===== config.mk =====
export PLATFORM = asap7
export DESIGN_NAME = dcache_controller_flat
export DESIGN_NICKNAME = d
export VERILOG_FILES = /design/src/rtl/dcache_pkg.sv /design/src/rtl/dcache_if.sv /design/src/rtl/dcache_array.sv /design/src/rtl/dcache_controller.sv /design/src/flat_wrapper.sv
export SDC_FILE = /design/constraint.sdc
export NUM_CORES = 2
export LEC_CHECK = 0
export ABC_AREA = 0
export BUFFER_PORTS_ARGS = -buffer_cell BUFx2_ASAP7_75t_R
export CAP_MARGIN = 15
export CORE_ASPECT_RATIO = 0.5
export CORE_UTILIZATION = 45
export CORNER = BC
export CTS_CLUSTER_SIZE = 10
export DETAILED_ROUTE_END_ITERATION = 8
export GPL_TIMING_DRIVEN = 1
export PLACE_DENSITY_LB_ADDON = 0.05
export SYNTH_ARGS = -nofsm -noshare
export SYNTH_HDL_FRONTEND = slang
export SYNTH_SLANG_ARGS = --single-unit

===== constraint.sdc =====
# times in ps, capacitances in fF
create_clock -name CLK -period 1280 [get_ports CLK]
set_input_delay 256 -clock CLK [delete_from_list [all_inputs] [get_ports CLK]]
set_output_delay 256 -clock CLK [all_outputs]
set_load 10 [all_outputs]

===== src/rtl/dcache_pkg.sv =====
// Shared types, geometry and address-field helpers for the direct-mapped data cache.
package dcache_pkg;

  localparam int DEF_INDEX_BITS = 4;
  localparam int DEF_WORD_BITS  = 2;

  typedef enum logic [1:0] {IDLE, WRITEBACK, ALLOCATE} state_e;

  function automatic int tag_bits(input int ib, input int wb);
    return 32 - ib - wb - 2;
  endfunction

  function automatic int line_width(input int wb);
    return 32 * (2 ** wb);
  endfunction

  localparam int TAG_BITS    = tag_bits(DEF_INDEX_BITS, DEF_WORD_BITS);
  localparam int OFFSET_BITS = DEF_WORD_BITS + 2;
  localparam int LINE_W      = line_width(DEF_WORD_BITS);

  // Field helpers return right-justified values; callers size-cast to their field width.
  function automatic logic [31:0] addr_offset(input logic [31:0] a, input int wb);
    return (a >> 2) & ((32'd1 << wb) - 32'd1);
  endfunction

  function automatic logic [31:0] addr_index(input logic [31:0] a, input int ib, input int wb);
    return (a >> (wb + 2)) & ((32'd1 << ib) - 32'd1);
  endfunction

  function automatic logic [31:0] addr_tag(input logic [31:0] a, input int ib, input int wb);
    return a >> (ib + wb + 2);
  endfunction

endpackage


===== src/rtl/dcache_if.sv =====
// Memory-stage request bus plus line-granular main-memory port of the data cache.
interface dcache_if #(parameter int LINE_W = 128);
  logic              cpu_valid;
  logic              cpu_op;
  logic [31:0]       cpu_addr;
  logic [31:0]       cpu_wdata;
  logic [31:0]       cpu_rdata;
  logic              cache_ready;
  logic              cache_busy;
  logic              mem_req;
  logic              mem_we;
  logic [31:0]       mem_addr;
  logic [LINE_W-1:0] mem_wdata;
  logic [LINE_W-1:0] mem_rdata;
  logic              mem_ready;

  modport slave (
    input  cpu_valid, cpu_op, cpu_addr, cpu_wdata, mem_rdata, mem_ready,
    output cpu_rdata, cache_ready, cache_busy, mem_req, mem_we, mem_addr, mem_wdata
  );

  modport master (
    output cpu_valid, cpu_op, cpu_addr, cpu_wdata, mem_rdata, mem_ready,
    input  cpu_rdata, cache_ready, cache_busy, mem_req, mem_we, mem_addr, mem_wdata
  );
endinterface


===== src/rtl/dcache_array.sv =====
// Tag/valid/dirty/data storage: async read, sync word write (store hit) and line write (refill).
module dcache_array #(
  parameter int INDEX_BITS = 4,
  parameter int WORD_BITS  = 2,
  parameter int TAG_W      = 24,
  parameter int LINE_W     = 128
) (
  input  logic                  CLK,
  input  logic                  Reset,
  input  logic [INDEX_BITS-1:0] i_idx,
  output logic                  o_valid,
  output logic                  o_dirty,
  output logic [TAG_W-1:0]      o_tag,
  output logic [LINE_W-1:0]     o_line,
  input  logic                  i_word_we,
  input  logic [WORD_BITS-1:0]  i_word_off,
  input  logic [31:0]           i_word_data,
  input  logic                  i_line_we,
  input  logic [TAG_W-1:0]      i_line_tag,
  input  logic [LINE_W-1:0]     i_line_data
);
  localparam int NLINES = 1 << INDEX_BITS;

  logic [NLINES-1:0] r_valid;
  logic [NLINES-1:0] r_dirty;
  logic [TAG_W-1:0]  r_tag  [NLINES];
  logic [LINE_W-1:0] r_data [NLINES];

  assign o_valid = r_valid[i_idx];
  assign o_dirty = r_dirty[i_idx];
  assign o_tag   = r_tag[i_idx];
  assign o_line  = r_data[i_idx];

  always_ff @(posedge CLK) begin
    if (Reset) begin
      r_valid <= '0;
      r_dirty <= '0;
    end else if (i_line_we) begin
      r_valid[i_idx] <= 1'b1;
      r_dirty[i_idx] <= 1'b0;
    end else if (i_word_we) begin
      r_dirty[i_idx] <= 1'b1;
    end
  end

  // Contents are meaningless until valid is set, so no reset here.
  always_ff @(posedge CLK) begin
    if (i_line_we) begin
      r_tag[i_idx]  <= i_line_tag;
      r_data[i_idx] <= i_line_data;
    end else if (i_word_we) begin
      r_data[i_idx][32*i_word_off +: 32] <= i_word_data;
    end
  end
endmodule


===== src/rtl/dcache_controller.sv =====
// Direct-mapped write-back/write-allocate D-cache: zero-latency hits, FSM-driven writeback and refill.
module dcache_controller
  import dcache_pkg::*;
#(
  parameter int INDEX_BITS = DEF_INDEX_BITS,
  parameter int WORD_BITS  = DEF_WORD_BITS,
  parameter int LINE_W     = 32 * (2 ** WORD_BITS)
) (
  input  logic     CLK,
  input  logic     Reset,
  dcache_if.slave  bus
);
  localparam int TAG_W = 32 - INDEX_BITS - WORD_BITS - 2;

  state_e                r_state, w_next;
  logic [INDEX_BITS-1:0] r_miss_idx, w_req_idx, w_idx;
  logic [TAG_W-1:0]      r_miss_tag, w_req_tag, w_tag;
  logic [WORD_BITS-1:0]  w_off;
  logic                  w_valid, w_dirty, w_hit;
  logic [LINE_W-1:0]     w_line;
  logic [31:0]           w_word;
  logic                  w_mem_req, w_mem_we;
  logic [31:0]           w_mem_addr;
  logic [LINE_W-1:0]     w_mem_wdata;

  assign w_req_idx = INDEX_BITS'(addr_index(bus.cpu_addr, INDEX_BITS, WORD_BITS));
  assign w_req_tag = TAG_W'(addr_tag(bus.cpu_addr, INDEX_BITS, WORD_BITS));
  assign w_off     = WORD_BITS'(addr_offset(bus.cpu_addr, WORD_BITS));

  // The miss index/tag are latched so the memory transaction stays stable even if the core drops the request.
  assign w_idx = (r_state == IDLE) ? w_req_idx : r_miss_idx;

  dcache_array #(
    .INDEX_BITS(INDEX_BITS), .WORD_BITS(WORD_BITS), .TAG_W(TAG_W), .LINE_W(LINE_W)
  ) u_array (
    .CLK         (CLK),
    .Reset       (Reset),
    .i_idx       (w_idx),
    .o_valid     (w_valid),
    .o_dirty     (w_dirty),
    .o_tag       (w_tag),
    .o_line      (w_line),
    .i_word_we   (w_hit & ~bus.cpu_op),
    .i_word_off  (w_off),
    .i_word_data (bus.cpu_wdata),
    .i_line_we   ((r_state == ALLOCATE) & bus.mem_ready),
    .i_line_tag  (r_miss_tag),
    .i_line_data (bus.mem_rdata)
  );

  assign w_hit  = bus.cpu_valid & w_valid & (w_tag == w_req_tag) & (r_state == IDLE);
  assign w_word = w_line[32*w_off +: 32];

  always_ff @(posedge CLK) begin
    if (Reset) begin
      r_state    <= IDLE;
      r_miss_idx <= '0;
      r_miss_tag <= '0;
    end else begin
      r_state <= w_next;
      if (r_state == IDLE) begin
        r_miss_idx <= w_req_idx;
        r_miss_tag <= w_req_tag;
      end
    end
  end

  always_comb begin
    w_next      = r_state;
    w_mem_req   = 1'b0;
    w_mem_we    = 1'b0;
    w_mem_addr  = '0;
    w_mem_wdata = '0;
    case (r_state)
      IDLE: begin
        if (bus.cpu_valid && !w_hit)
          w_next = (w_valid && w_dirty) ? WRITEBACK : ALLOCATE;
      end
      WRITEBACK: begin
        w_mem_req   = 1'b1;
        w_mem_we    = 1'b1;
        w_mem_addr  = {w_tag, r_miss_idx, {(WORD_BITS+2){1'b0}}};
        w_mem_wdata = w_line;
        if (bus.mem_ready) w_next = ALLOCATE;
      end
      ALLOCATE: begin
        w_mem_req  = 1'b1;
        w_mem_addr = {r_miss_tag, r_miss_idx, {(WORD_BITS+2){1'b0}}};
        if (bus.mem_ready) w_next = IDLE;
      end
      default: w_next = IDLE;
    endcase
  end

  assign bus.cache_ready = w_hit;
  assign bus.cpu_rdata   = w_hit ? w_word : 32'h0;
  assign bus.cache_busy  = (r_state != IDLE);
  assign bus.mem_req     = w_mem_req;
  assign bus.mem_we      = w_mem_we;
  assign bus.mem_addr    = w_mem_addr;
  assign bus.mem_wdata   = w_mem_wdata;
endmodule


===== src/flat_wrapper.sv =====
// flat-port wrapper written by rule: the top's interface ports become plain ports
module dcache_controller_flat import dcache_pkg::*;
#(
  parameter int INDEX_BITS = DEF_INDEX_BITS,
  parameter int WORD_BITS  = DEF_WORD_BITS,
  parameter int LINE_W     = 32 * (2 ** WORD_BITS)
)
  (CLK, Reset, bus_cpu_valid, bus_cpu_op, bus_cpu_addr, bus_cpu_wdata, bus_mem_rdata, bus_mem_ready, bus_cpu_rdata, bus_cache_ready, bus_cache_busy, bus_mem_req, bus_mem_we, bus_mem_addr, bus_mem_wdata);
  dcache_if #(.LINE_W(LINE_W)) bus_i ();
  input  logic CLK;
  input  logic Reset;
  input wire logic [$bits(bus_i.cpu_valid)-1:0] bus_cpu_valid;
  input wire logic [$bits(bus_i.cpu_op)-1:0] bus_cpu_op;
  input wire logic [$bits(bus_i.cpu_addr)-1:0] bus_cpu_addr;
  input wire logic [$bits(bus_i.cpu_wdata)-1:0] bus_cpu_wdata;
  input wire logic [$bits(bus_i.mem_rdata)-1:0] bus_mem_rdata;
  input wire logic [$bits(bus_i.mem_ready)-1:0] bus_mem_ready;
  output wire logic [$bits(bus_i.cpu_rdata)-1:0] bus_cpu_rdata;
  output wire logic [$bits(bus_i.cache_ready)-1:0] bus_cache_ready;
  output wire logic [$bits(bus_i.cache_busy)-1:0] bus_cache_busy;
  output wire logic [$bits(bus_i.mem_req)-1:0] bus_mem_req;
  output wire logic [$bits(bus_i.mem_we)-1:0] bus_mem_we;
  output wire logic [$bits(bus_i.mem_addr)-1:0] bus_mem_addr;
  output wire logic [$bits(bus_i.mem_wdata)-1:0] bus_mem_wdata;
  assign bus_i.cpu_valid = bus_cpu_valid;
  assign bus_i.cpu_op = bus_cpu_op;
  assign bus_i.cpu_addr = bus_cpu_addr;
  assign bus_i.cpu_wdata = bus_cpu_wdata;
  assign bus_i.mem_rdata = bus_mem_rdata;
  assign bus_i.mem_ready = bus_mem_ready;
  assign bus_cpu_rdata = bus_i.cpu_rdata;
  assign bus_cache_ready = bus_i.cache_ready;
  assign bus_cache_busy = bus_i.cache_busy;
  assign bus_mem_req = bus_i.mem_req;
  assign bus_mem_we = bus_i.mem_we;
  assign bus_mem_addr = bus_i.mem_addr;
  assign bus_mem_wdata = bus_i.mem_wdata;
  dcache_controller #(.INDEX_BITS(INDEX_BITS), .WORD_BITS(WORD_BITS), .LINE_W(LINE_W)) u_core (.CLK(CLK), .Reset(Reset), .bus(bus_i));
endmodule

=== Word-level counts from Yosys, hierarchy flattened ===
Memory sizes are Yosys's and may differ from the RTL's.
Index checks and enable logic that the tools add are counted.

* Add/subtract/negate cells: 1
* Multiply operators: 0
* Div/mod/pow operators: 0
* Magnitude comparators: 2
* Equal/unequal tests: 6
* Shift operators: 3
* Muxes and demuxes: 152
* Bitwise operators: 138
* Reduce and logical (&&, ||, !) cells: 9

{| class="wikitable"
|+ Operators with widths
! kind !! count
|-
| 128-bit 2-to-1 mux || 2
|-
| 1-bit 2-to-1 mux || 137
|-
| 1-bit OR || 128
|-
| 32-bit by 34-bit variable shift with 128-bit output (first input constant) || 1
|-
| 128-bit by 8-bit variable part select with 32-bit output || 1
|-
| 32-bit by 34-bit variable part select with 128-bit output || 1
|-
| 32-bit case mux with 2 select lines || 1
|-
| 7-bit negation with 34-bit output || 1
|-
| 16-bit 2-to-1 mux || 2
|-
| 32-bit 2-to-1 mux || 1
|-
| 16-bit OR || 2
|-
| 24-bit equality test || 1
|-
| 16-bit bitwise AND || 1
|-
| 16-bit NOT || 1
|-
| 1-bit binary-select mux with 4-bit select || 2
|-
| 2-bit 2-to-1 mux || 4
|-
| 2-bit inequality test (second input constant) || 3
|-
| 2-bit case mux with 3 select lines || 1
|-
| 1-bit bitwise AND || 5
|-
| 4-bit by 5-bit < comparator with 1-bit output (second input constant) || 1
|-
| 1-bit demux with 4-bit select || 1
|-
| 4-bit by 1-bit >= comparator with 1-bit output (second input constant) || 1
|-
| 4-bit 2-to-1 mux || 1
|-
| 2-bit nonzero test || 2
|-
| 8 further kinds || 10
|}

* Register bits after elaboration: 62
* Latch bits: 0
* Memory bits (writable): 2432
* Bits in read-only memories: 0
* Input bits: 197
* Memories kept: 2

{| class="wikitable"
|+ Memory list
! name !! words !! width !! rd ports !! clocked after memory_dff !! wr ports !! RTL line !! source
|-
| u_core.u_array.r_data || 16 || 128 || 1 || 0 || 1 || dcache_array.sv:27 || <nowiki>logic [LINE_W-1:0] r_data [NLINES];</nowiki>
|-
| u_core.u_array.r_tag || 16 || 24 || 1 || 0 || 1 || dcache_array.sv:26 || <nowiki>logic [TAG_W-1:0] r_tag [NLINES];</nowiki>
|}

=== Longest topological paths before layout ===
* Word-level depth: 12
* Depth in mapped cells: 17

=== Hierarchy ===
From an unflattened synthesis, not the netlist that was laid out.

* Cell total of the unflattened synthesis: 14914
* Area, all modules: 1796.285 um^2

{| class="wikitable"
|+ By module, submodules not included
! module !! times used !! cells each !! area an instance (um^2)
|-
| dcache_array || 1 || 14290 || 1735.107
|-
| dcache_controller || 1 || 624 || 61.178
|}

=== Least setup slack after synthesis ===
OpenSTA, ideal clock, no wires.

* Path type: input -> output
* Start: in bus_cpu_addr[4]
* End: out bus_cpu_rdata[22]
* Arrival: 575.0 ps
* Data required time: 1024.0 ps
* Path slack: 449.0 ps
* Cell stages on the path: 13
* Buffers on the path: 3
* Cell sequence: NAND3x1 -> BUFx2 -> AND2x4 -> BUFx2 -> AOI211x1 -> OR4x1 -> AOI21x1 -> AND5x1 -> AND5x1 -> NAND3x1 -> INVx1 -> BUFx2 -> OA21x2

* Cells in the longest elaborated chain, start to end: 7
* Elaborated cells on any way between the ends: 11
* Those cells by class: eq/ne (1); shift (1); mux (4); bitwise (3); memory (2)

{| class="wikitable"
|+ Ends and longest elaborated chain
! item !! RTL line !! source
|-
| start, declared || flat_wrapper.sv:14 || <nowiki>input wire logic [$bits(bus_i.cpu_addr)-1:0] bus_cpu_addr;</nowiki>
|-
| 4-bit 2-to-1 mux (*) || n/a ||
|-
| branches (longest 3 deep; another with memory 16 x 24 bit) || n/a ||
|-
| 1-bit bitwise AND (*) (2 in a row) || dcache_controller.sv:51 || <nowiki>assign w_hit = bus.cpu_valid & w_valid & (w_tag == w_req_tag) & (r_state == IDLE);</nowiki>
|-
| via bus_cache_ready || flat_wrapper.sv:19 || <nowiki>output wire logic [$bits(bus_i.cache_ready)-1:0] bus_cache_ready;</nowiki>
|-
| 32-bit 2-to-1 mux (*) || dcache_controller.sv:96 || <nowiki>assign bus.cpu_rdata = w_hit ? w_word : 32'h0;</nowiki>
|-
| end, declared || flat_wrapper.sv:18 || <nowiki>output wire logic [$bits(bus_i.cpu_rdata)-1:0] bus_cpu_rdata;</nowiki>
|}

Mark *: on every way through the listed nets, which the timed path passes. The select of a mux whose other input is x is not followed.

=== Worst setup path in the final report ===
* Start: in bus_cpu_addr[4]
* End: out bus_cpu_rdata[20]

* Cells in the longest elaborated chain, start to end: 7
* Elaborated cells on any way between the ends: 11
* Those cells by class: eq/ne (1); shift (1); mux (4); bitwise (3); memory (2)

{| class="wikitable"
|+ Ends and longest elaborated chain
! item !! RTL line
|-
| 4-bit 2-to-1 mux (*) || n/a
|-
| branches (longest 5 deep; another with memory 16 x 128 bit) || n/a
|-
| 32-bit 2-to-1 mux (*) || dcache_controller.sv:96
|}

Every way passes the cells marked *. The select of a mux whose other input is x is not followed.

==> out/metrics.yaml <==
layout:
  fin_util: 0.472
  most-common-layout-cells: "DFFHQNx1 (2494), OAI22x1 (2063), AND3x1 (1610)"
  drive_gt1_frac: 0.201
  nFillCells: 17600
  final_common_cell: "DFFHQNx1"
  finalNetCount: 10800
  stdcell_area_um2: 1770
  finalNonFillerCells: 11200
  areaGrowthSynthToFinish_pct: 4.42
  insertedDiodeCount: 0
synthesis:
  yosysUniqueCellTypes: 44
  yosysSeqAreaShare: 0.429
  synth_area_leaders: "DFFHQNx1 (43%), OAI22x1 (18%), AND3x1 (8.3%)"
  yosys.area.top_type: "DFFHQNx1"
  synthFlopType: "DFFHQNx1"
  ys_async_sr_fraction: 0
  synth_seq_cells: 2494
  yosys.area.top_type_share: 0.429
  syn_area_per_cell_um2: 0.149
  synth.cell_area_um2: 1690
  syn_inst: 11400
  ys_warn_count: 1
setup_path:
  critPathBufInv: 4
  start_kind: "input pin"
  worstPathRequired_ps: 1024
  critPathMaxStageDelay_ps: 79
  rr_startpoint: "u_core.r_state[1]"
  critPathTopFamily: "simple AND/OR/NAND/NOR gates"
  path_class: "input pin to output pin"
  cp-startpoint: "bus_cpu_addr[4]"
  cp_max_fo: 78
  cpMaxStageDelayCell: "NAND2x2"
  arrival_ps: 836
  worstPathCellList: "BUFx2 -> NAND3x2 -> NAND2x2 -> BUFx6f -> BUFx3 -> AO221x1 -> OA211x2 -> OR3x1 -> AND2x2 -> NAND2x1 -> OA211x2 -> OA21x2 -> BUFx2"
  cp-end-kind: "output pin"
sta:
  min_period_over_period: 0.853
  max_freq_mhz: 915
  setup_viol: 0
  slew-limit-headroom: -0.107
  finalHoldViolCount: 0
  skew_ps: 8.25
  setup_tns_ps: 0
  rsz0062_at_grt: "false"
  slew_violations: 114
  layout_setup_ws_ps: 188
  min_period_ps: 1092
  tightest_slew_ps: 354
placement:
  dp_hpwl_um: 34400
  io_buffer_count: 386
  gp_congestion: 0.592
  placed_cell_area_um2: 1630
  dp_cells: 10900
  pre_cts_slack_ps: 228
min_path:
  hold_path.class: "register to register"
  hp-start: "u_core.u_array.r_data[2][40]"
clock_tree:
  insertion_delay_ps: 110
  cts_setup_buffers: 0
  cts_tree: "done"
  ctsHoldBuffers: 0
  htreeDepth: 5
  cts-root-buf: "BUFx24"
  clkTransAtPathRegs_ps: 9
  ctsResizeCount: 0
  clock_path_buffers: 4
  clock_sinks: 2494
  numCtsBuffers: 291
power_and_ir_drop:
  p_comb_frac: 0.248
  p_per_area_nw_per_um2: 8100
  ir_drop_v: 0.00329
  p_switching_w: 0.00398
  p_seq_frac: 0.444
  pwr-share-clk: 0.308
  internal_power_w: 0.0103
  swShare: 0.278
  leakage_nw: 1130
detailed_routing:
  totalWireLength_um: 63200
  ant_nets: 0
  drcViolationCount: 0
  via_per_inst: 11.8
  drtIter0Drc: 3908
  wire_per_inst_um: 5.63
  vias: 132000
  first_pass_iters: 5
floorplanning:
  fp.dieArea_um2: 4030
  die_w_um: 88.8
  die_height_um: 45.4
  start_util: 0.452
  core_um2: 3750
  num_io_pins: 393
  num_rows: 160
outcome:
  violations: "max-slew violations"
  status: "finished, violations left"
grt:
  grt_pass1_vias: 108000
  grt_overflow: 0
  grt_pass1_wl_um: 83800
  grt_max_degree: 148
  grt_usage: 0.179
run:
  maxCapViolations: 0
[power by group through the flow]
stage	Clock [W]	Combinational [W]	Sequential (W)
4_1_cts	0.00440	0.00350	0.00634
6_report	0.00441	0.00355	0.00635
3_5_place_dp	0	0.00348	0.00642
3_3_place_gp	0	0.00347	0.00642
5_1_grt	0.00451	0.00366	0.00642
2_1_floorplan	0	0.00306	0.00632
[final timing paths]
kind / to / slack, ps / cells after the start
max: bus_cpu_rdata[20] / 188 / 13
min: u_core.u_array.r_data[2][40] / 35 / 1
max reg2reg: u_core.u_array.r_data[7][127] / 477 / 11
min reg2reg: u_core.u_array.r_data[2][40] / 35 / 1
[state kept, by name, indices dropped and copies added, names as in the netlist]
| name | cells |
|---|---|
| u_core.r_miss_idx | 4 |
| u_core.r_miss_tag | 24 |
| u_core.r_state | 2 |
| u_core.u_array.r_data | 2048 |
| u_core.u_array.r_dirty | 16 |
| u_core.u_array.r_tag | 384 |
| u_core.u_array.r_valid | 16 |
[per-layer routing]
metal	vias up	global-route usage	routed length, um	share of wire
M5	37	0.0473	2750	0.043
M3	12100	0.339	28500	0.45
M6	4	0.000453	35	0.00055
M1	41900	-	-	-
M7	-	0	0	0
M4	1467	0.0703	8970	0.14
M2	76900	0.421	22900	0.36
[cell families after synthesis]
| family | share of synthesized area |
|---|---|
| flip-flops | 0.429 |
| other | 0.0000258 |
| AO/OA/AOI/OAI | 0.367 |
| XOR/XNOR | 0.000293 |
| buffers and inverters | 0.0781 |
| AND/OR/NAND/NOR | 0.125 |
[Yosys cell counts (all sizes together) (2+ instances only)]
cell type and count:
AO32 4, AO21 632, OAI22 2063, OA221 6, AND4 33, AOI22 132, AND5 11, BUF 1627
NAND3 12, NAND2 168, INV 44, OAI21 10, OR3 258, DFFHQN 2494, AND3 1613, OA21 293
AND2 155, AOI221 2, OR4 24, NOR3 3, OA22 6, XOR2 2, AOI21 419, AOI211 29
OA33 77, OA211 601, NOR2 82, AO221 518, OR2 25
[layout make-up]
class / count / area (um2) / share of cell area
Clock inverter: 13 / 2.55 / 0.00144
Tap cell: 563 / 16.4 / 0.00929
Clock buffer: 298 / 130 / 0.0737
Timing Repair Buffer: 631 / 54.7 / 0.0309
Sequential cell: 2494 / 727 / 0.411
Tie cell: 4 / 0.175 / 0.0000990
Multi-Input combinational cell: 7184 / 835 / 0.472
Inverter: 44 / 1.94 / 0.00110
[metrics by stage]
step                      hold slack, ps  power [W]
after floorplan                     33.6    0.00938
after global placement              34.5    0.00989
after detailed placement            34.7    0.00991
after CTS                           35.1     0.0143
after global routing                35.5     0.0146
final                               35.0     0.0143
No activity file was read; power rests on OpenSTA's default activity.
